This run uses the ASAP7 PDK with modified .lib files. The gates' delay, capacitance and power values were changed, so the results differ from those of the original ASAP7. The other PDK files (.lef, .gds, wire RC) are unchanged.

==> config.mk <==
export PLATFORM = asap7
export DESIGN_NAME = rob_tag_ctrl_flat
export DESIGN_NICKNAME = d
export VERILOG_FILES = /design/src/rtl/rob_pkg.sv /design/src/rtl/rob_tag_ctrl_if.sv /design/src/rtl/rob_wrap_ptr.sv /design/src/rtl/rob_tag_ctrl.sv /design/src/flat_wrapper.sv
export SDC_FILE = /design/constraint.sdc
export NUM_CORES = 1
export LEC_CHECK = 0
export BUFFER_PORTS_ARGS = -buffer_cell BUFx2_ASAP7_75t_R
export CAP_MARGIN = 5
export CELL_PAD_IN_SITES_DETAIL_PLACEMENT = 0
export CELL_PAD_IN_SITES_GLOBAL_PLACEMENT = 1
export CORE_UTILIZATION = 35
export CORNER = WC
export DETAILED_ROUTE_END_ITERATION = 16
export PLACE_DENSITY_LB_ADDON = 0.3
export SYNTH_ARGS = -nofsm -noshare
export SYNTH_HDL_FRONTEND = slang
export SYNTH_SLANG_ARGS = --single-unit
export WC_NLDM_LIB_FILES = /design/modified/asap7sc7p5t_AO_RVT_SS_nldm_211120.lib /design/modified/asap7sc7p5t_INVBUF_RVT_SS_nldm_220122.lib /design/modified/asap7sc7p5t_OA_RVT_SS_nldm_211120.lib /design/modified/asap7sc7p5t_SIMPLE_RVT_SS_nldm_211120.lib /design/modified/asap7sc7p5t_SEQ_RVT_SS_nldm_220123.lib
==> constraint.sdc <==
# times in ps, capacitances in fF
create_clock -name clock -period 1957 [get_ports clock]
set_input_delay 0 -clock clock [delete_from_list [all_inputs] [get_ports clock]]
set_output_delay 0 -clock clock [all_outputs]
set_load 0.5 [all_outputs]
==> src/rtl/rob_pkg.sv <==
// rob_pkg: shared constants, instruction-type codes and store-retire FSM
// encoding for the reorder-buffer tag controller.
package rob_pkg;

    localparam int unsigned ROB_DEPTH = 32;
    localparam int unsigned TAG_W     = 5;
    localparam int unsigned CNT_W     = 6;
    localparam int unsigned ITYPE_W   = 2;

    // Instruction-type codes as stored in the reorder buffer
    localparam logic [ITYPE_W-1:0] INST_ALU    = 2'h0;
    localparam logic [ITYPE_W-1:0] INST_LOAD   = 2'h1;
    localparam logic [ITYPE_W-1:0] INST_STORE  = 2'h2;
    localparam logic [ITYPE_W-1:0] INST_BRANCH = 2'h3;

    // Store-retire FSM encoding
    typedef enum logic [1:0] {
        IDLE      = 2'd0,
        STORE_REQ = 2'd1,
        STORE_ACK = 2'd2
    } store_state_e;

endpackage

==> src/rtl/rob_tag_ctrl_if.sv <==
// rob_tag_ctrl_if: bundles the dispatch, retire, store-commit and flush
// signals of the tag controller.
//   master : pipeline / buffer / store-buffer side (drives requests and acks)
//   slave  : the tag controller itself
interface rob_tag_ctrl_if
    import rob_pkg::*;
();
    logic                 flush_valid;
    logic                 dispatch_req;
    logic                 dispatch_stall;
    logic                 dispatch_valid;
    logic [TAG_W-1:0]     dispatch_rd_tag;
    logic                 retire_tag_ready;
    logic [TAG_W-1:0]     retire_tag;
    logic [ITYPE_W-1:0]   retire_inst_type;
    logic                 retire_acknowledge;
    logic                 retire_store_ack;
    logic                 store_commit_req;
    logic [TAG_W-1:0]     store_commit_tag;
    logic                 store_commit_done;
    logic [CNT_W-1:0]     rob_count;

    modport master (
        output flush_valid, dispatch_req, retire_inst_type,
               retire_acknowledge, store_commit_done,
        input  dispatch_stall, dispatch_valid, dispatch_rd_tag,
               retire_tag_ready, retire_tag, retire_store_ack,
               store_commit_req, store_commit_tag, rob_count
    );

    modport slave (
        input  flush_valid, dispatch_req, retire_inst_type,
               retire_acknowledge, store_commit_done,
        output dispatch_stall, dispatch_valid, dispatch_rd_tag,
               retire_tag_ready, retire_tag, retire_store_ack,
               store_commit_req, store_commit_tag, rob_count
    );

endinterface

==> src/rtl/rob_wrap_ptr.sv <==
// rob_wrap_ptr: 5-bit circular pointer; clear has priority over increment,
// and the increment wraps 31 -> 0 by natural overflow.
//   clock, nreset : clock, async active-low reset
//   i_clr         : synchronous clear to 0
//   i_inc         : advance by one
//   o_ptr         : current pointer value
module rob_wrap_ptr
    import rob_pkg::*;
(
    input  logic             clock,
    input  logic             nreset,
    input  logic             i_clr,
    input  logic             i_inc,
    output logic [TAG_W-1:0] o_ptr
);

    logic [TAG_W-1:0] r_ptr;

    always_ff @(posedge clock or negedge nreset) begin
        if (!nreset) begin
            r_ptr <= '0;
        end else if (i_clr) begin
            r_ptr <= '0;
        end else if (i_inc) begin
            r_ptr <= r_ptr + TAG_W'(1);
        end
    end

    assign o_ptr = r_ptr;

endmodule

==> src/rtl/rob_tag_ctrl.sv <==
// rob_tag_ctrl: allocates destination tags at dispatch, tracks the oldest
// in-flight tag for retirement and sequences store commits with the store
// buffer before the head store entry is released.
//   clock, nreset : clock, async active-low reset
//   bus (slave)   : dispatch / retire / store-commit / flush handshakes
module rob_tag_ctrl
    import rob_pkg::*;
#(
    parameter int unsigned          DEPTH      = ROB_DEPTH,
    parameter logic [ITYPE_W-1:0]   INST_STORE = rob_pkg::INST_STORE
)(
    input  logic            clock,
    input  logic            nreset,
    rob_tag_ctrl_if.slave   bus
);

    logic [TAG_W-1:0] w_head;
    logic [TAG_W-1:0] w_tail;
    logic [CNT_W-1:0] r_count;
    store_state_e     r_state;
    store_state_e     w_state_nxt;

    logic w_full;
    logic w_empty;
    logic w_dispatch_valid;
    logic w_retire_ready;
    logic w_store_ack;
    logic w_retire;

    // Occupancy decodes from registered count only, so a retire while full
    // frees the slot for dispatch one cycle later.
    assign w_full  = (r_count == CNT_W'(DEPTH));
    assign w_empty = (r_count == '0);

    assign w_dispatch_valid = bus.dispatch_req && !w_full && !bus.flush_valid;
    assign w_retire_ready   = !w_empty && (r_state == IDLE);
    assign w_store_ack      = (r_state == STORE_ACK);
    assign w_retire         = (bus.retire_acknowledge && w_retire_ready) || w_store_ack;

    // Head and tail pointers; flush clears both
    rob_wrap_ptr u_head_ptr (
        .clock  (clock),
        .nreset (nreset),
        .i_clr  (bus.flush_valid),
        .i_inc  (w_retire),
        .o_ptr  (w_head)
    );

    rob_wrap_ptr u_tail_ptr (
        .clock  (clock),
        .nreset (nreset),
        .i_clr  (bus.flush_valid),
        .i_inc  (w_dispatch_valid),
        .o_ptr  (w_tail)
    );

    // Occupancy counter; simultaneous dispatch and retire cancel out
    always_ff @(posedge clock or negedge nreset) begin
        if (!nreset) begin
            r_count <= '0;
        end else if (bus.flush_valid) begin
            r_count <= '0;
        end else if (w_dispatch_valid && !w_retire) begin
            r_count <= r_count + CNT_W'(1);
        end else if (!w_dispatch_valid && w_retire) begin
            r_count <= r_count - CNT_W'(1);
        end
    end

    // Store-retire FSM state register
    always_ff @(posedge clock or negedge nreset) begin
        if (!nreset) begin
            r_state <= IDLE;
        end else begin
            r_state <= w_state_nxt;
        end
    end

    // Store-retire FSM next state; flush abandons any commit in progress
    always_comb begin
        w_state_nxt = r_state;
        if (bus.flush_valid) begin
            w_state_nxt = IDLE;
        end else begin
            case (r_state)
                IDLE: begin
                    if (!w_empty && (bus.retire_inst_type == INST_STORE)) begin
                        w_state_nxt = STORE_REQ;
                    end
                end
                STORE_REQ: begin
                    if (bus.store_commit_done) begin
                        w_state_nxt = STORE_ACK;
                    end
                end
                STORE_ACK: begin
                    w_state_nxt = IDLE;
                end
                default: begin
                    w_state_nxt = IDLE;
                end
            endcase
        end
    end

    assign bus.dispatch_stall   = w_full;
    assign bus.dispatch_valid   = w_dispatch_valid;
    assign bus.dispatch_rd_tag  = w_tail;
    assign bus.retire_tag_ready = w_retire_ready;
    assign bus.retire_tag       = w_head;
    assign bus.retire_store_ack = w_store_ack;
    assign bus.store_commit_req = (r_state == STORE_REQ);
    assign bus.store_commit_tag = w_head;
    assign bus.rob_count        = r_count;

endmodule

==> src/flat_wrapper.sv <==
// flat-port wrapper written by rule: the top's interface ports become plain ports
module rob_tag_ctrl_flat import rob_pkg::*;
#(
    parameter int unsigned          DEPTH      = ROB_DEPTH,
    parameter logic [ITYPE_W-1:0]   INST_STORE = rob_pkg::INST_STORE
)
  (clock, nreset, bus_flush_valid, bus_dispatch_req, bus_retire_inst_type, bus_retire_acknowledge, bus_store_commit_done, bus_dispatch_stall, bus_dispatch_valid, bus_dispatch_rd_tag, bus_retire_tag_ready, bus_retire_tag, bus_retire_store_ack, bus_store_commit_req, bus_store_commit_tag, bus_rob_count);
  rob_tag_ctrl_if bus_i ();
  input  logic clock;
  input  logic nreset;
  input wire logic [$bits(bus_i.flush_valid)-1:0] bus_flush_valid;
  input wire logic [$bits(bus_i.dispatch_req)-1:0] bus_dispatch_req;
  input wire logic [$bits(bus_i.retire_inst_type)-1:0] bus_retire_inst_type;
  input wire logic [$bits(bus_i.retire_acknowledge)-1:0] bus_retire_acknowledge;
  input wire logic [$bits(bus_i.store_commit_done)-1:0] bus_store_commit_done;
  output wire logic [$bits(bus_i.dispatch_stall)-1:0] bus_dispatch_stall;
  output wire logic [$bits(bus_i.dispatch_valid)-1:0] bus_dispatch_valid;
  output wire logic [$bits(bus_i.dispatch_rd_tag)-1:0] bus_dispatch_rd_tag;
  output wire logic [$bits(bus_i.retire_tag_ready)-1:0] bus_retire_tag_ready;
  output wire logic [$bits(bus_i.retire_tag)-1:0] bus_retire_tag;
  output wire logic [$bits(bus_i.retire_store_ack)-1:0] bus_retire_store_ack;
  output wire logic [$bits(bus_i.store_commit_req)-1:0] bus_store_commit_req;
  output wire logic [$bits(bus_i.store_commit_tag)-1:0] bus_store_commit_tag;
  output wire logic [$bits(bus_i.rob_count)-1:0] bus_rob_count;
  assign bus_i.flush_valid = bus_flush_valid;
  assign bus_i.dispatch_req = bus_dispatch_req;
  assign bus_i.retire_inst_type = bus_retire_inst_type;
  assign bus_i.retire_acknowledge = bus_retire_acknowledge;
  assign bus_i.store_commit_done = bus_store_commit_done;
  assign bus_dispatch_stall = bus_i.dispatch_stall;
  assign bus_dispatch_valid = bus_i.dispatch_valid;
  assign bus_dispatch_rd_tag = bus_i.dispatch_rd_tag;
  assign bus_retire_tag_ready = bus_i.retire_tag_ready;
  assign bus_retire_tag = bus_i.retire_tag;
  assign bus_retire_store_ack = bus_i.retire_store_ack;
  assign bus_store_commit_req = bus_i.store_commit_req;
  assign bus_store_commit_tag = bus_i.store_commit_tag;
  assign bus_rob_count = bus_i.rob_count;
  rob_tag_ctrl #(.DEPTH(DEPTH), .INST_STORE(INST_STORE)) u_core (.clock(clock), .nreset(nreset), .bus(bus_i));
endmodule
==> asap7_excerpts/config.mk <==
# Some lines of asap7/config.mk
# The design's config.mk overrides what is set with ?=.
export DONT_USE_CELLS          = *x1p*_ASAP7* *xp*_ASAP7*
export DONT_USE_CELLS          += SDF* ICG*
export PLACE_DENSITY ?= 0.60
export MIN_ROUTING_LAYER       ?= M2
export MIN_CLK_ROUTING_LAYER   ?= M4
export MAX_ROUTING_LAYER       ?= M7
==> asap7_excerpts/tech.lef <==
# Some lines of asap7/lef/asap7_tech_1x_201209.lef
LAYER M2
  TYPE ROUTING ;
  DIRECTION HORIZONTAL ;
  WIDTH 0.018 ;
  PITCH 0.045 0.036 ;
END M2
LAYER M3
  TYPE ROUTING ;
  DIRECTION VERTICAL ;
  PITCH 0.036 ;
  WIDTH 0.018 ;
END M3
LAYER M4
  TYPE ROUTING ;
  DIRECTION HORIZONTAL ;
  PITCH 0.048 ;
  WIDTH 0.024 ;
END M4
LAYER M5
  TYPE ROUTING ;
  DIRECTION VERTICAL ;
  PITCH 0.048 ;
  WIDTH 0.024 ;
END M5
LAYER M6
  TYPE ROUTING ;
  DIRECTION HORIZONTAL ;
  PITCH 0.064 ;
  WIDTH 0.032 ;
END M6
LAYER M7
  TYPE ROUTING ;
  DIRECTION VERTICAL ;
  PITCH 0.064 ;
  WIDTH 0.032 ;
  TYPE ROUTING ;
  DIRECTION VERTICAL ;
END M7
# Some lines of asap7/lef/asap7sc7p5t_28_R_1x_220121a.lef
SITE asap7sc7p5t
  CLASS CORE ;
  SIZE 0.054 BY 0.270 ;
END asap7sc7p5t
==> asap7_excerpts/setRC.tcl <==
# Some lines of asap7/setRC.tcl
# Resistance in kohm and capacitance in fF, per um of wire. Final timing uses extracted values instead.
set_layer_rc -layer M2 -resistance 4.62311E-02 -capacitance 1.84542E-01
set_layer_rc -layer M3 -resistance 3.63251E-02 -capacitance 1.53955E-01
set_layer_rc -layer M4 -resistance 2.03083E-02 -capacitance 1.89434E-01
set_layer_rc -layer M5 -resistance 1.93005E-02 -capacitance 1.71593E-01
set_layer_rc -layer M6 -resistance 1.18619E-02 -capacitance 1.76146E-01
set_layer_rc -layer M7 -resistance 1.25311E-02 -capacitance 1.47030E-01
set_wire_rc -signal -resistance 3.23151E-02 -capacitance 1.73323E-01
set_wire_rc -clock -resistance 5.13971E-02 -capacitance 1.44549E-01
==> asap7_excerpts/modified/cells.lib <==
/* modified .lib (not the original values) */
/* An excerpt, not the whole library; the values are the modified ones that the flow read. Cells:
   for some kinds of gate, the type with the most instances after synthesis (run 1). It also covers
   part of the worst setup path after synthesis (run 1). Some of that path's arcs have their delay
   table, with only the index points near the path's slews and loads. Of an arc's conditions, only
   those that set its delay on the path are kept. Further tables are examples, with their first few
   index points only. All files have the units and conditions of the first. Other cells, attributes
   and tables are omitted. */
/* /design/modified/asap7sc7p5t_AO_RVT_SS_nldm_211120.lib (modified) */
library (asap7sc7p5t_AO_RVT_SS_nldm_211120) {
  delay_model : table_lookup;
  capacitive_load_unit (1,ff);
  leakage_power_unit : "1pW";
  time_unit : "1ps";
  voltage_unit : "1V";
  input_threshold_pct_fall : 50;
  input_threshold_pct_rise : 50;
  nom_voltage : 0.63;
  output_threshold_pct_fall : 50;
  output_threshold_pct_rise : 50;
  slew_lower_threshold_pct_fall : 10;
  slew_lower_threshold_pct_rise : 10;
  slew_upper_threshold_pct_fall : 90;
  slew_upper_threshold_pct_rise : 90;
  lu_table_template (delay_template_7x7_x1) {
    variable_1 : input_net_transition;
    variable_2 : total_output_net_capacitance;
  }
  cell (AO21x1_ASAP7_75t_R) {
    area : 0.08748;
    leakage_power () {
      value : 1898.73;
    }
    pin (Y) {
      direction : output;
      function : "(A1 * A2) + (B)";
    }
    pin (A1) {
      direction : input;
      capacitance : 0.555666;
    }
    pin (A2) {
      direction : input;
      capacitance : 0.570512;
    }
    pin (B) {
      direction : input;
      capacitance : 0.571472;
    }
  }
  cell (AO221x2_ASAP7_75t_R) {
    area : 0.16038;
    pin (Y) {
      direction : output;
      function : "(A1 * A2) + (B1 * B2) + (C)";
      timing () {
        related_pin : "B2";
        timing_sense : positive_unate;
        timing_type : combinational;
        when : "(A1 * !A2 * B1 * !C)";
        cell_fall (delay_template_7x7_x1) {
          index_1 ("10, 20, 40");
          index_2 ("1.44, 2.88");
          values ( \
            "50.364, 56.4455", \
            "52.5269, 58.5905", \
            "57.5136, 63.5839" \
          );
        }
      }
    }
    pin (A1) {
      direction : input;
      capacitance : 0.471407;
    }
    pin (A2) {
      direction : input;
      capacitance : 0.436937;
    }
    pin (B1) {
      direction : input;
      capacitance : 0.52225;
    }
    pin (B2) {
      direction : input;
      capacitance : 0.486635;
    }
    pin (C) {
      direction : input;
      capacitance : 0.483637;
    }
  }
}
/* /design/modified/asap7sc7p5t_INVBUF_RVT_SS_nldm_220122.lib (modified) */
library (asap7sc7p5t_INVBUF_RVT_SS_nldm_211120) {
  lu_table_template (delay_template_7x7_x1) {
    variable_1 : input_net_transition;
    variable_2 : total_output_net_capacitance;
  }
  power_lut_template (power_template_7x7_x1) {
    variable_1 : input_transition_time;
    variable_2 : total_output_net_capacitance;
  }
  cell (BUFx2_ASAP7_75t_R) {
    area : 0.0729;
    leakage_power () {
      value : 1263.55;
    }
    pin (Y) {
      direction : output;
      function : "A";
    }
    pin (A) {
      direction : input;
      capacitance : 0.42546;
    }
  }
  cell (BUFx6f_ASAP7_75t_R) {
    area : 0.1458;
    pin (Y) {
      direction : output;
      function : "A";
      timing () {
        related_pin : "A";
        timing_sense : positive_unate;
        timing_type : combinational;
        cell_fall (delay_template_7x7_x1) {
          index_1 ("10, 20, 40, 80");
          index_2 ("2.88, 5.76, 11.52, 23.04");
          values ( \
            "41.2799, 46.6883, 55.7897, 72.0975", \
            "46.9574, 52.4738, 61.6761, 77.9683", \
            "58.1727, 63.7268, 72.8809, 89.1149", \
            "74.6877, 80.6594, 90.3597, 106.968" \
          );
        }
      }
    }
    pin (A) {
      direction : input;
      capacitance : 0.940162;
    }
  }
  cell (INVx1_ASAP7_75t_R) {
    area : 0.04374;
    leakage_power () {
      value : 1018.31;
    }
    pin (Y) {
      direction : output;
      function : "!A";
      timing () {
        related_pin : "A";
        timing_sense : negative_unate;
        timing_type : combinational;
        cell_rise (delay_template_7x7_x1) {
          index_1 ("5, 10, 20");
          index_2 ("0.72, 1.44, 2.88");
          values ( \
            "10.9296, 16.0856, 26.2666", \
            "12.8761, 18.0676, 28.2602", \
            "16.731, 22.0317, 32.2472" \
          );
        }
      }
      internal_power () {
        related_pin : "A";
        rise_power (power_template_7x7_x1) {
          index_1 ("5, 10");
          index_2 ("0.72, 1.44");
          values ( \
            "0.0546507, 0.0554943", \
            "0.0530884, 0.054291" \
          );
        }
      }
    }
    pin (A) {
      direction : input;
      capacitance : 0.71767;
    }
  }
}
/* /design/modified/asap7sc7p5t_OA_RVT_SS_nldm_211120.lib (modified) */
library (asap7sc7p5t_OA_RVT_SS_nldm_211120) {
  lu_table_template (delay_template_7x7_x1) {
    variable_1 : input_net_transition;
    variable_2 : total_output_net_capacitance;
  }
  cell (OA21x2_ASAP7_75t_R) {
    area : 0.10206;
    pin (Y) {
      direction : output;
      function : "(A1 * B) + (A2 * B)";
      timing () {
        related_pin : "A2";
        timing_sense : positive_unate;
        timing_type : combinational;
        cell_rise (delay_template_7x7_x1) {
          index_1 ("20, 40, 80");
          index_2 ("1.44, 2.88");
          values ( \
            "57.833, 67.4859", \
            "68.4504, 78.0617", \
            "84.8576, 94.641" \
          );
        }
      }
    }
    pin (A1) {
      direction : input;
      capacitance : 0.420664;
    }
    pin (A2) {
      direction : input;
      capacitance : 0.445198;
    }
    pin (B) {
      direction : input;
      capacitance : 0.435919;
    }
  }
  cell (OAI21x1_ASAP7_75t_R) {
    area : 0.11664;
    leakage_power () {
      value : 1412.82;
    }
    pin (Y) {
      direction : output;
      function : "(!A1 * !A2) + (!B)";
    }
    pin (A1) {
      direction : input;
      capacitance : 0.843157;
    }
    pin (A2) {
      direction : input;
      capacitance : 0.716981;
    }
    pin (B) {
      direction : input;
      capacitance : 0.957399;
    }
  }
}
/* /design/modified/asap7sc7p5t_SIMPLE_RVT_SS_nldm_211120.lib (modified) */
library (asap7sc7p5t_SIMPLE_RVT_SS_nldm_211120) {
  lu_table_template (delay_template_7x7_x1) {
    variable_1 : input_net_transition;
    variable_2 : total_output_net_capacitance;
  }
  power_lut_template (power_template_7x7_x1) {
    variable_1 : input_transition_time;
    variable_2 : total_output_net_capacitance;
  }
  cell (AND2x2_ASAP7_75t_R) {
    area : 0.08748;
    leakage_power () {
      value : 1874.52;
    }
    pin (Y) {
      direction : output;
      function : "(A * B)";
      timing () {
        related_pin : "B";
        timing_sense : positive_unate;
        timing_type : combinational;
        cell_rise (delay_template_7x7_x1) {
          index_1 ("20, 40");
          index_2 ("1.44, 2.88");
          values ( \
            "39.4349, 46.2347", \
            "46.9854, 53.7575" \
          );
        }
      }
    }
    pin (A) {
      direction : input;
      capacitance : 0.416171;
    }
    pin (B) {
      direction : input;
      capacitance : 0.456061;
    }
  }
  cell (FAx1_ASAP7_75t_R) {
    area : 0.20412;
    leakage_power () {
      value : 2126.81;
    }
    pin (CON) {
      direction : output;
      function : "(!A * !B) + (!A * !CI) + (!B * !CI)";
      timing () {
        related_pin : "CI";
        timing_sense : negative_unate;
        timing_type : combinational;
        when : "(!A * B)";
        cell_rise (delay_template_7x7_x1) {
          index_1 ("10, 20");
          index_2 ("0.72, 1.44");
          values ( \
            "30.7755, 40.768", \
            "33.6135, 43.6134" \
          );
        }
      }
    }
    pin (SN) {
      direction : output;
      function : "(A * B * !CI) + (A * !B * CI) + (!A * B * CI) + (!A * !B * !CI)";
    }
    pin (A) {
      direction : input;
      capacitance : 2.05133;
    }
    pin (B) {
      direction : input;
      capacitance : 2.24452;
    }
    pin (CI) {
      direction : input;
      capacitance : 1.70324;
    }
  }
  cell (NAND2x1_ASAP7_75t_R) {
    area : 0.08748;
    leakage_power () {
      value : 1356.47;
    }
    pin (Y) {
      direction : output;
      function : "(!A) + (!B)";
      timing () {
        related_pin : "A";
        timing_sense : negative_unate;
        timing_type : combinational;
        cell_rise (delay_template_7x7_x1) {
          index_1 ("5, 10");
          index_2 ("0.72, 1.44");
          values ( \
            "20.6818, 27.2397", \
            "22.9535, 29.5678" \
          );
        }
      }
    }
    pin (A) {
      direction : input;
      capacitance : 0.767666;
    }
    pin (B) {
      direction : input;
      capacitance : 0.767289;
    }
  }
  cell (NOR2x1_ASAP7_75t_R) {
    area : 0.08748;
    leakage_power () {
      value : 1988.22;
    }
    pin (Y) {
      direction : output;
      function : "(!A * !B)";
      timing () {
        related_pin : "A";
        timing_sense : negative_unate;
        timing_type : combinational;
        cell_rise (delay_template_7x7_x1) {
          index_1 ("5, 10, 20");
          index_2 ("0.72, 1.44");
          values ( \
            "12.9686, 17.2932", \
            "14.4864, 18.8431", \
            "17.114, 21.5033" \
          );
        }
      }
    }
    pin (A) {
      direction : input;
      capacitance : 1.10004;
    }
    pin (B) {
      direction : input;
      capacitance : 1.11812;
    }
  }
  cell (OR3x1_ASAP7_75t_R) {
    area : 0.08748;
    leakage_power () {
      value : 1249.81;
    }
    pin (Y) {
      direction : output;
      function : "(A) + (B) + (C)";
      timing () {
        related_pin : "A";
        timing_sense : positive_unate;
        timing_type : combinational;
        cell_rise (delay_template_7x7_x1) {
          index_1 ("5, 10");
          index_2 ("0.72, 1.44");
          values ( \
            "25.026, 31.366", \
            "27.2948, 33.666" \
          );
        }
      }
    }
    pin (A) {
      direction : input;
      capacitance : 0.680982;
    }
    pin (B) {
      direction : input;
      capacitance : 0.63352;
    }
    pin (C) {
      direction : input;
      capacitance : 0.634166;
    }
  }
  cell (TIEHIx1_ASAP7_75t_R) {
    area : 0.04374;
    leakage_power () {
      value : 0.789964;
    }
    pin (H) {
      direction : output;
      function : "1";
    }
  }
  cell (XNOR2x1_ASAP7_75t_R) {
    area : 0.17496;
    pin (Y) {
      direction : output;
      function : "(A * B) + (!A * !B)";
      timing () {
        related_pin : "B";
        timing_sense : positive_unate;
        timing_type : combinational;
        when : "A";
        cell_rise (delay_template_7x7_x1) {
          index_1 ("10, 20, 40");
          index_2 ("0.72, 1.44");
          values ( \
            "27.7159, 30.7995", \
            "30.1163, 33.1983", \
            "34.6903, 37.7388" \
          );
        }
      }
    }
    pin (A) {
      direction : input;
      capacitance : 1.56027;
    }
    pin (B) {
      direction : input;
      capacitance : 1.57015;
    }
  }
  cell (XNOR2x2_ASAP7_75t_R) {
    area : 0.16038;
    leakage_power () {
      value : 3771.95;
    }
    pin (Y) {
      direction : output;
      function : "(A * B) + (!A * !B)";
      internal_power () {
        related_pin : "B";
        when : "!A";
        rise_power (power_template_7x7_x1) {
          index_1 ("5, 10, 20");
          index_2 ("1.44, 2.88, 5.76");
          values ( \
            "0.265679, 0.26947, 0.273139", \
            "0.263248, 0.266959, 0.270642", \
            "0.26085, 0.264582, 0.268284" \
          );
        }
      }
    }
    pin (A) {
      direction : input;
      capacitance : 1.01045;
    }
    pin (B) {
      direction : input;
      capacitance : 0.961846;
    }
  }
}
/* /design/modified/asap7sc7p5t_SEQ_RVT_SS_nldm_220123.lib (modified) */
library (asap7sc7p5t_SEQ_RVT_SS_nldm_220123) {
  lu_table_template (delay_template_7x7) {
    variable_1 : input_net_transition;
    variable_2 : total_output_net_capacitance;
  }
  power_lut_template (passive_power_template_7x1) {
    variable_1 : input_transition_time;
  }
  cell (DFFASRHQNx1_ASAP7_75t_R) {
    area : 0.37908;
    leakage_power () {
      value : 5405.93;
    }
    pin (QN) {
      direction : output;
      function : "IQN";
      timing () {
        related_pin : "CLK";
        timing_sense : non_unate;
        timing_type : rising_edge;
        cell_fall (delay_template_7x7) {
          index_1 ("5, 10");
          index_2 ("1.44, 2.88, 5.76, 11.52");
          values ( \
            "91.4924, 105.972, 126.933, 160.252", \
            "93.3826, 107.865, 128.812, 162.168" \
          );
        }
      }
    }
    pin (CLK) {
      direction : input;
      capacitance : 0.442662;
      internal_power () {
        when : "(!D * !RESETN * !SETN * !QN)";
        rise_power (passive_power_template_7x1) {
          index_1 ("5, 10, 20");
          values ( \
            "0.131606, 0.130632, 0.129088" \
          );
        }
      }
    }
    pin (D) {
      direction : input;
      capacitance : 0.538367;
    }
    pin (RESETN) {
      direction : input;
      capacitance : 0.718106;
    }
    pin (SETN) {
      direction : input;
      capacitance : 1.04694;
    }
    ff (IQN,IQNN) {
      clear : "!SETN";
      clocked_on : "CLK";
      next_state : "!D";
      preset : "!RESETN";
    }
  }
}
Results with the modified .lib:
* The excerpt's cells in the synthesized netlist (run 1)
** Instances and area
- INVx1 :: number 22, area 0.962 µm²
- DFFASRHQNx1 :: number 18, area 6.823 µm²
- AND2x2 :: number 9, area 0.787 µm²
- XNOR2x2 :: number 8, area 1.283 µm²
- BUFx2 :: number 8, area 0.583 µm²
- OR3x1 :: number 7, area 0.612 µm²
- AO21x1 :: number 6, area 0.525 µm²
- BUFx6f :: number 5, area 0.729 µm²
- OAI21x1 :: number 5, area 0.583 µm²
- OA21x2 :: number 3, area 0.306 µm²
- NOR2x1 :: number 3, area 0.262 µm²
- NAND2x1 :: number 2, area 0.175 µm²
- FAx1 :: number 1, area 0.204 µm²
- XNOR2x1 :: number 1, area 0.175 µm²
- AO221x2 :: number 1, area 0.160 µm²
- TIEHIx1 :: number 1, area 0.044 µm²
- types not in the excerpt (19) :: number 34, area 4.024 µm²
- total :: number 134, area 18.240 µm²

* Worst setup path after synthesis (run 1), arc by arc
No wires, ideal clock.
** Launch
- Kind :: flip-flop to flip-flop
- Clock arrival at the launching flip-flop :: 0.0 ps
** Arc by arc
- DFFASRHQNx1 :: pins CLK to QN, edge in and out rise to fall, slew at the input 0.0 ps, output load 2.99 fF, cell delay 104.9 ps
- BUFx6f :: pins A to Y, edge in and out fall to fall, slew at the input 62.3 ps, output load 4.33 fF, cell delay 70.3 ps
- AND3x1 :: pins C to Y, edge in and out fall to fall, slew at the input 27.2 ps, output load 1.33 fF, cell delay 40.0 ps
- AO221x2 :: pins B2 to Y, edge in and out fall to fall, slew at the input 23.0 ps, output load 0.94 fF, cell delay 51.2 ps
- BUFx6f :: pins A to Y, edge in and out fall to fall, slew at the input 19.6 ps, output load 6.67 fF, cell delay 53.7 ps
- AND2x6 :: pins B to Y, edge in and out fall to fall, slew at the input 30.2 ps, output load 2.69 fF, cell delay 48.9 ps
- FAx1 :: pins CI to CON, edge in and out fall to rise, slew at the input 19.7 ps, output load 0.43 fF, cell delay 29.4 ps
- BUFx2 :: pins A to Y, edge in and out rise to rise, slew at the input 66.2 ps, output load 4.16 fF, cell delay 86.6 ps
- AND5x1 :: pins C to Y, edge in and out rise to rise, slew at the input 59.7 ps, output load 0.45 fF, cell delay 78.7 ps
- OA21x2 :: pins A2 to Y, edge in and out rise to rise, slew at the input 26.6 ps, output load 1.56 fF, cell delay 62.2 ps
- XNOR2x1 :: pins B to Y, edge in and out rise to rise, slew at the input 33.7 ps, output load 0.46 fF, cell delay 32.1 ps
- AND2x2 :: pins B to Y, edge in and out rise to rise, slew at the input 31.5 ps, output load 0.54 fF, cell delay 39.5 ps
** At the end point
- Arrival :: 697.4 ps
- Required time :: 1921.3 ps
- Path slack :: 1224.0 ps

Results with the modified .lib:
==> impl_metrics.py, run 1 <==
metrics = {
    "status": {
        "status": "complete, no violations",
    },
    "synth": {
        "synthDistinctLibCells": 35,
        "syn-mean-instance-area_sq_um": 0.136,
        "synth_seq_cells": 18,
        "netlist_area_sq_um": 18.2,
        "ys_seq_area_share_pct": 37.4,
        "yosys.area.top_type_share_pct": 37.4,
        "yosysMostFrequentCell": "INVx1",
        "async_reset_ff_share_pct": 100,
        "ys.flop_type": "DFFASRHQNx1",
        "synthTopCellsByCount": "INVx1 (22), DFFASRHQNx1 (18), AND2x2 (9), AND3x1 (9)",
        "synth_cells": 134,
        "synth.area.top_cells": "DFFASRHQNx1 (37%), XNOR2x2 (7.0%), INVx1 (5.3%)",
        "synth_area_leader_cell": "DFFASRHQNx1",
        "yosys_warnings": 1,
    },
    "global_routing": {
        "use_m3_pct": 10.1,
        "grt_pass1_wl_um": 558,
        "grt_max_degree": 19,
        "m2_usage_pct": 10.3,
        "grt_busiest_layer": "M2",
        "overflow": 0,
        "grt_use_total_pct": 5.01,
        "grt_pass1_vias": 1237,
        "use_m4_pct": 1.47,
    },
    "clock_network": {
        "h-tree-depth": 1,
        "root_buffer": "BUFx2",
        "cts_buffers": 3,
        "path_clk_slew_ps": 83,
        "cts_resized": 0,
        "cts_hold_buf": 8,
        "cts_tree": "built",
        "clock_latency_ps": 113,
        "clkSinkCount": 18,
        "cts_setup_buffers": 0,
        "clockBufferDepth": 2,
    },
    "final_layout": {
        "utilization_pct": 44.1,
        "fin_nets": 190,
        "drive_gt1_share_pct": 41.1,
        "syn_to_final_growth_pct": 21.8,
        "diodes": 0,
        "design_area_sq_um": 22.2,
        "fin_cells": 232,
    },
    "floorplan": {
        "die_h_um": 9.22,
        "initial_core_util_pct": 36.2,
        "num_rows": 26,
        "io_pins": 34,
        "fp.coreArea_sq_um": 50.4,
        "die_w_um": 9.22,
        "dieArea_sq_um": 85.0,
    },
    "setup_path": {
        "crit_buf_inv": 0,
        "worstSetupStartpointType": "register",
        "slowest_delay_ps": 155,
        "cp_common_cell": "AND5x1",
        "worst-path-max-fanout": 11,
        "arrival_ps": 935,
        "r2r_start": "u_core.bus.rob_count[0]",
        "path_cells": "AND5x1 > AOI211x1 > AND2x6 > FAx1 > AND5x1 > OA21x2 > XNOR2x1 > AND2x2",
        "crit_type": "reg2reg",
        "slowest_stage": "DFFASRHQNx1",
        "path_delay_family": "simple AND/OR/NAND/NOR gates",
        "critPathCaptureType": "register",
        "startpoint": "u_core.bus.rob_count[0]",
        "cp.required_ps": 2053,
    },
    "timing": {
        "grt_setup_unrepaired": "no",
        "setup_violations": 0,
        "fmax_mhz": 1190,
        "drv_slew": 0,
        "post-route-period-util_pct": 42.9,
        "tightest_slew_ps": 220,
        "hold_viol": 0,
        "min_period_ps": 839,
        "fin_skew_ps": 9.42,
        "finalSetupTns_ps": 0,
        "relSlewSlack_pct": 31.2,
    },
    "route": {
        "first_pass_iters": 2,
        "drt-m2-wl_um": 131,
        "wl_per_cell_um": 1.46,
        "drt_iter0_drc": 19,
        "wirelength_um": 338,
        "ant_nets": 0,
        "drt_drc_violations_left": 0,
        "m3_length_um": 165,
        "vias": 1286,
        "wl_m4_um": 26,
        "viasPerCell": 5.54,
    },
    "placement": {
        "place_congestion": 0.495,
        "dp_cells": 220,
        "dpl.hpwl_um": 254,
        "io_buffers": 33,
        "dpl_cell_area_sq_um": 21.3,
    },
    "flow_run": {
        "maxCapViolCount": 0,
    },
    "min_path": {
        "hold_class": "in2async",
    },
    "power": {
        "leakage_uw": 0.230,
        "peakVddDrop_mv": 0.398,
        "powerDensity_mw_per_mm2": 1560,
    },
}
## state kept, by name (all words and copies together), names as in the netlist
| signal | flops |
|---|---|
| u_core.bus.rob_count | 6 |
| u_core.u_head_ptr.o_ptr | 5 |
| u_core.u_tail_ptr.o_ptr | 5 |
| u_core.r_state | 2 |
## power by group
part,leakage (uW),internal [uW],switching (uW)
clock network,0.00379,1.48,2.70
registers,0.0471,5.33,2.94
logic,0.179,10.5,11.6
total,0.230,17.3,17.2
## tightest hold or removal path, delay by kind of cell
family	cells	cell delay, ps
buf+inv	3	186
## final timing paths
| check | endpoint | slack, ps | cells after the start |
|---|---|---|---|
| worst max-delay path | u_core.bus.rob_count[4] | 1118 | 8 |
| worst min-delay path | u_core.u_tail_ptr.o_ptr[0] | 4 | 3 |
| worst max register to register | u_core.bus.rob_count[4] | 1118 | 8 |
| worst min register to register | u_core.bus.rob_count[3] | 114 | 1 |
| max in group asynchronous | u_core.bus.rob_count[4] | 1902 | 3 |
| min in group clock | u_core.bus.rob_count[2] | 7 | 4 |
## through the flow
step | setup slack [ps] | hold WS [ps] | power, uW
3_3_place_gp | 1149 | 58.3 | 30.4
5_1_grt | 1094 | 3.43 | 36.6
4_1_cts | 1120 | 0.166 | 35.1
3_5_place_dp | 1129 | 59.7 | 30.5
2_1_floorplan | 1224 | -28.8 | 28.2
6_report | 1118 | 4.21 | 34.8
## cell type report
type                       count  area, sq um
fill                         266         28.2
sequential                    18         6.82
multi-input combinational     77         8.78
tie                           18        0.787
clock buffer                   4        0.365
timing repair buffer          41         2.99
tap                           52         1.52
inverter                      22        0.962
## cell families after synthesis
logic type | synth area share [%]
other | 0.240
XOR/XNOR | 7.99
AND/OR/NAND/NOR | 22.1
adder cells (fa/ha/maj) | 1.12
AO/OA/AOI/OAI | 16.9
buffers and inverters | 14.2
flip-flops | 37.4
## layout by cell type, fill, tap and decap left out, types with 2 or more instances in the layout
master,count
BUFx2,44
INVx1,22
DFFASRHQNx1,18
TIEHIx1,18
AND2x2,9
AND3x1,9
XNOR2x2,8
OR3x1,7
AO21x1,6
OAI21x1,5
NOR2x1,3
OA21x2,3
AND5x1,2
AOI211x1,2
NAND2x1,2
AND4x2,2
AOI21x1,2
OR4x1,2
OA211x2,2
AND4x1,2
## routing by layer
metal | vias to the layer above | part of all wire [%]
M7 | - | 0
M6 | 0 | 0
M5 | 0 | 4.7
M4 | 18 | 7.7
M3 | 68 | 49
M2 | 693 | 39
M1 | 507 | -
Power figures use the tool's default switching activity.
==> inputs of run 2 (changes only) <==
==> constraint.sdc (replaced) <==
# times in ps, capacitances in fF
create_clock -name clock -period 730 [get_ports clock]
set_input_delay 0 -clock clock [delete_from_list [all_inputs] [get_ports clock]]
set_output_delay 0 -clock clock [all_outputs]
set_load 0.5 [all_outputs]
Results with the modified .lib:
==> run 2 against run 1 <==
Against the previous run:
- wire length up 5.9%
- sequential share of layout area down 0.69 points
- sequential power up 150%
- worst hold slack worse by 2.9 ps
- power rose to 2.8 times the previous value
- maximum frequency up 20%
- first-iteration DRC count down 95%
- non-clock buffer count up 6
- core utilization up 1.0 points
- combinational power rose to 2.9 times the previous value
- largest cell class unchanged
==> impl_metrics.py, run 2 (same netlist as run 1, synthesis figures left out) <==
metrics = {
    "power": {
        "swShare_pct": 49.5,
        "power_uw": 96.0,
        "power.share.combinational_pct": 67.1,
        "p_switching_uw": 47.5,
        "powerDensity_mw_per_mm2": 4220,
        "p_seq_share_pct": 21.2,
        "pwr-share-clk_pct": 11.7,
        "peakVddDrop_mv": 0.896,
        "leakage_uw": 0.236,
        "p_int_uw": 48.3,
    },
    "setup_path": {
        "cp.required_ps": 826,
        "r2r_start": "u_core.bus.rob_count[4]",
        "worst-path-max-fanout": 6,
        "crit_type": "reg2reg",
        "arrival_ps": 795,
        "worstSetupStartpointType": "register",
        "critPathCaptureType": "register",
        "startpoint": "u_core.bus.rob_count[4]",
    },
    "timing": {
        "hold_viol": 0,
        "post-route-period-util_pct": 95.6,
        "grt_setup_unrepaired": "no",
        "fmax_mhz": 1430,
        "finalSetupTns_ps": 0,
        "min_period_ps": 698,
        "fin_skew_ps": 9.46,
        "tightest_slew_ps": 208,
        "drv_slew": 0,
        "relSlewSlack_pct": 35.1,
        "setup_violations": 0,
    },
    "global_routing": {
        "grt_pass1_vias": 1327,
        "grt_use_total_pct": 5.42,
        "grt_pass1_wl_um": 596,
        "grt_max_degree": 19,
        "overflow": 0,
    },
    "floorplan": {
        "num_rows": 26,
        "die_h_um": 9.22,
        "fp.coreArea_sq_um": 50.4,
        "io_pins": 34,
        "die_w_um": 9.22,
        "dieArea_sq_um": 85.0,
        "initial_core_util_pct": 36.2,
    },
    "clock_network": {
        "path_clk_slew_ps": 83,
        "clock_latency_ps": 113,
        "clkSinkCount": 18,
        "cts_tree": "built",
        "h-tree-depth": 1,
        "root_buffer": "BUFx2",
        "cts_resized": 0,
        "clockBufferDepth": 2,
        "cts_buffers": 3,
    },
    "final_layout": {
        "syn_to_final_growth_pct": 24.6,
        "design_area_sq_um": 22.7,
        "diodes": 0,
        "drive_gt1_share_pct": 43.0,
        "mostFrequentLayoutCells": "BUFx2 (45), INVx1 (22), DFFASRHQNx1 (18), TIEHIx1 (18)",
        "n_fill_cell": 271,
        "largest_reg_flops": 6,
        "fin_nets": 196,
        "final_common_cell": "BUFx2",
    },
    "route": {
        "first_pass_iters": 2,
        "drt_drc_violations_left": 0,
        "vias": 1344,
        "wirelength_um": 358,
        "viasPerCell": 5.65,
        "ant_nets": 0,
        "drt_iter0_drc": 1,
        "wl_per_cell_um": 1.50,
    },
    "placement": {
        "place_congestion": 0.490,
        "dpl_cell_area_sq_um": 21.7,
        "dpl.hpwl_um": 269,
        "io_buffers": 33,
    },
    "min_path": {
        "hold_class": "in2async",
    },
    "flow_run": {
        "maxCapViolCount": 0,
    },
    "status": {
        "status": "complete, no violations",
    },
}
run 2: cell types whose count changed in the layout (fill, tap and decap cells not counted):
cell / change
BUFx2: +1
BUFx3: +5
run 2: final timing paths:
check                                                   to  cells after the start  slack, ps
min in group clock                 u_core.bus.rob_count[1]                      6         14
worst max register to register     u_core.bus.rob_count[4]                      8         32
max in group asynchronous          u_core.bus.rob_count[1]                      3        675
worst max-delay path               u_core.bus.rob_count[4]                      8         32
worst min-delay path            u_core.u_tail_ptr.o_ptr[1]                      3          1
worst min register to register     u_core.bus.rob_count[3]                      1        113
run 2: final cells by class:
cell class                      count  area (sq um)  share of cell area, %
Tie cell                           18         0.787                   3.46
Timing Repair Buffer               47          3.50                   15.4
Multi-Input combinational cell     77          8.78                   38.6
Inverter                           22         0.962                   4.23
Clock buffer                        4         0.365                   1.60
Sequential cell                    18          6.82                   30.0
Tap cell                           52          1.52                   6.67
run 2: power groups by stage:
stage	logic, uW	registers [uW]	clock network (uW)
after floorplan	55.3	20.1	0
after global placement	63.6	20.4	0
after detailed placement	63.9	20.8	0
after CTS	64.8	20.4	11.6
after global routing	68.3	20.9	12.2
final	64.4	20.4	11.2
run 2: worst max-delay path, stage by stage, from the launching register on:
cell and delay (ps):
DFFASRHQNx1 141, AND5x1 105, AOI211x1 45, AND2x6 60
FAx1 89, AND5x1 101, OA21x2 66, XNOR2x1 33
AND2x2 41
run 2: through the flow:
step | setup slack, ps | cells | util [%] | hold WS, ps
floorplan | 8.47 | 151 | - | -28.8
global placement | 57.9 | 225 | 43.1 | 58.9
detailed placement | 45.2 | 225 | 43.1 | 60.5
CTS | 34.5 | 238 | 45.1 | 0.836
global route | 10.7 | 238 | 45.1 | 6.98
finish | 31.8 | 238 | 45.1 | 1.33
run 2: metal layers:
metal,routed length [um],GRT usage (%)
M4,30,1.76
M3,179,11.1
M6,0,0
M5,16,2.29
M2,131,11.3
M7,0,0
run 2: timing repair:
action	in CTS	in global routing
hold buffers	9	0
setup buffers	0	0
endpoints found under the hold margin	23	0
==> inputs of run 3 (changes only) <==
==> constraint.sdc (replaced) <==
# times in ps, capacitances in fF
create_clock -name clock -period 600 [get_ports clock]
set_input_delay 0 -clock clock [delete_from_list [all_inputs] [get_ports clock]]
set_output_delay 0 -clock clock [all_outputs]
set_load 0.5 [all_outputs]
Results with the modified .lib:
==> run 3 against run 2 <==
Against the previous run:
- the run now ends with negative hold slack, negative setup slack unresolved
- clock skew is essentially flat
- non-clock buffer count increased by 18
- critical endpoint unchanged
- sequential power rose by 13%
- cell area rose by 8.1%
==> impl_metrics.py, run 3 (same netlist as run 1, synthesis figures left out) <==
metrics = {
    "final_layout": {
        "largest_reg_flops": 6,
        "seqCellArea_sq_um": 6.82,
        "n_fill_cell": 287,
        "multiInputGateArea_sq_um": 8.97,
        "drive_gt1_share_pct": 49.0,
        "final_common_cell": "BUFx2",
        "diodes": 0,
        "utilization_pct": 48.8,
        "syn_to_final_growth_pct": 34.8,
        "fin_nets": 214,
        "design_area_sq_um": 24.6,
        "mostFrequentLayoutCells": "BUFx2 (43), BUFx3 (24), INVx1 (22), DFFASRHQNx1 (18), TIEHIx1 (18)",
    },
    "clock_network": {
        "clkSinkCount": 18,
        "root_buffer": "BUFx2",
        "path_clk_slew_ps": 82,
        "clock_latency_ps": 114,
        "cts_tree": "built",
        "cts_buffers": 3,
        "h-tree-depth": 1,
        "clockBufferDepth": 2,
    },
    "timing": {
        "worst_hold_slack_ps": -0.0990,
        "grt_setup_unrepaired": "yes",
        "drv_slew": 0,
        "relSlewSlack_pct": 38.0,
        "setup_ws_ps": -1.67,
        "post-route-period-util_pct": 100,
        "setup_violations": 1,
        "fin_skew_ps": 9.47,
        "min_period_ps": 602,
        "hold_viol": 1,
        "tightest_slew_ps": 199,
        "fmax_mhz": 1660,
    },
    "power": {
        "powerDensity_mw_per_mm2": 5380,
        "p_int_uw": 69.1,
        "peakVddDrop_mv": 1.16,
        "swShare_pct": 47.5,
        "power.share.combinational_pct": 72.2,
        "pwr-share-clk_pct": 10.3,
        "p_switching_uw": 62.8,
        "p_seq_share_pct": 17.5,
        "leakage_uw": 0.263,
    },
    "min_path": {
        "hold_class": "in2async",
    },
    "floorplan": {
        "num_rows": 26,
        "io_pins": 34,
        "die_w_um": 9.22,
        "fp.coreArea_sq_um": 50.4,
        "dieArea_sq_um": 85.0,
        "die_h_um": 9.22,
        "initial_core_util_pct": 36.2,
    },
    "placement": {
        "pre_cts_ws_ps": -11.1,
        "io_buffers": 33,
        "dpl.hpwl_um": 317,
        "place_congestion": 0.520,
        "dpl_cell_area_sq_um": 23.2,
    },
    "global_routing": {
        "overflow": 0,
        "grt_use_total_pct": 6.07,
        "grt_pass1_wl_um": 664,
        "grt_max_degree": 19,
        "grt_pass1_vias": 1404,
    },
    "route": {
        "drt_drc_violations_left": 0,
        "wirelength_um": 407,
        "first_pass_iters": 2,
        "ant_nets": 0,
        "wl_per_cell_um": 1.59,
        "viasPerCell": 5.63,
        "vias": 1440,
        "drt_iter0_drc": 38,
    },
    "flow_run": {
        "maxCapViolCount": 0,
    },
    "setup_path": {
        "cp.required_ps": 697,
        "worst-path-max-fanout": 5,
        "worstSetupStartpointType": "register",
        "crit_type": "reg2reg",
        "arrival_ps": 699,
        "critPathCaptureType": "register",
    },
    "status": {
        "status": "finished, violations left",
        "violations": "negative hold slack, negative setup slack",
    },
}
run 3: through the flow:
stage / total power (uW) / setup TNS [ps] / instances
after global placement: 113 / 0 / 241
after CTS: 131 / -0.130 / 255
after detailed placement: 114 / -11.1 / 241
after floorplan: 91.6 / -205 / 151
after global routing: 138 / -19.1 / 256
final: 132 / -1.67 / 256
run 3: worst paths after layout:
path | from | endpoint | slack [ps] | cells past startpoint
min in group clock | bus_flush_valid | u_core.bus.rob_count[5] | 8 | 3
hold reg to reg | u_core.u_tail_ptr.o_ptr[3] | u_core.u_tail_ptr.o_ptr[3] | 130 | 2
setup reg to reg | u_core.bus.rob_count[4] | u_core.bus.rob_count[4] | -2 | 8
setup / recovery | u_core.bus.rob_count[4] | u_core.bus.rob_count[4] | -2 | 8
hold / removal | nreset | u_core.u_tail_ptr.o_ptr[0] | -0.1 | 3
max in group asynchronous | nreset | u_core.bus.rob_count[2] | 548 | 3
run 3: timing repair:
action / in CTS / in global routing
setup buffers: 3 / 1
setup endpoints to repair: 1 / 2
resized for setup: 1 / 1
hold endpoints to repair: 23 / 0
pin swaps: 6 / 0
hold buffers: 7 / 0
run 3: worst max-delay path, stage by stage, from the launching register on:
cell and delay, ps:
DFFASRHQNx1 120, AND5x2 84, AOI211x1 33, AND2x6 55, FAx1 67, AND5x1 92, OA21x2 64, XNOR2x1 33
AND2x2 37
run 3: layer usage:
layer | global-route usage [%] | vias up | share of wire, % | wire length [um]
M2 | 12.8 | 789 | 37 | 152
M7 | 0 | - | 0 | 0
M4 | 1.43 | 25 | 7.1 | 29
M5 | 2.88 | 0 | 4.9 | 20
M3 | 12.4 | 71 | 50 | 205
M1 | - | 555 | - | -
M6 | 0 | 0 | 0 | 0
run 3: layout make-up:
type | count | area share [%]
clock buffers | 4 | 1.48
inverters | 22 | 3.91
multi-input cells | 77 | 36.5
flip-flops and latches | 18 | 27.8
well taps | 52 | 6.17
tie cells | 18 | 3.20
repair buffers | 65 | 21.0
run 3: power by group through the flow:
stage	clock network, uW	logic (uW)	registers, uW
6_report	13.6	95.4	23.1
3_5_place_dp	0	90.8	23.1
4_1_cts	13.7	94.6	23.2
3_3_place_gp	0	90.1	22.7
5_1_grt	14.7	100	23.6
2_1_floorplan	0	67.1	24.5
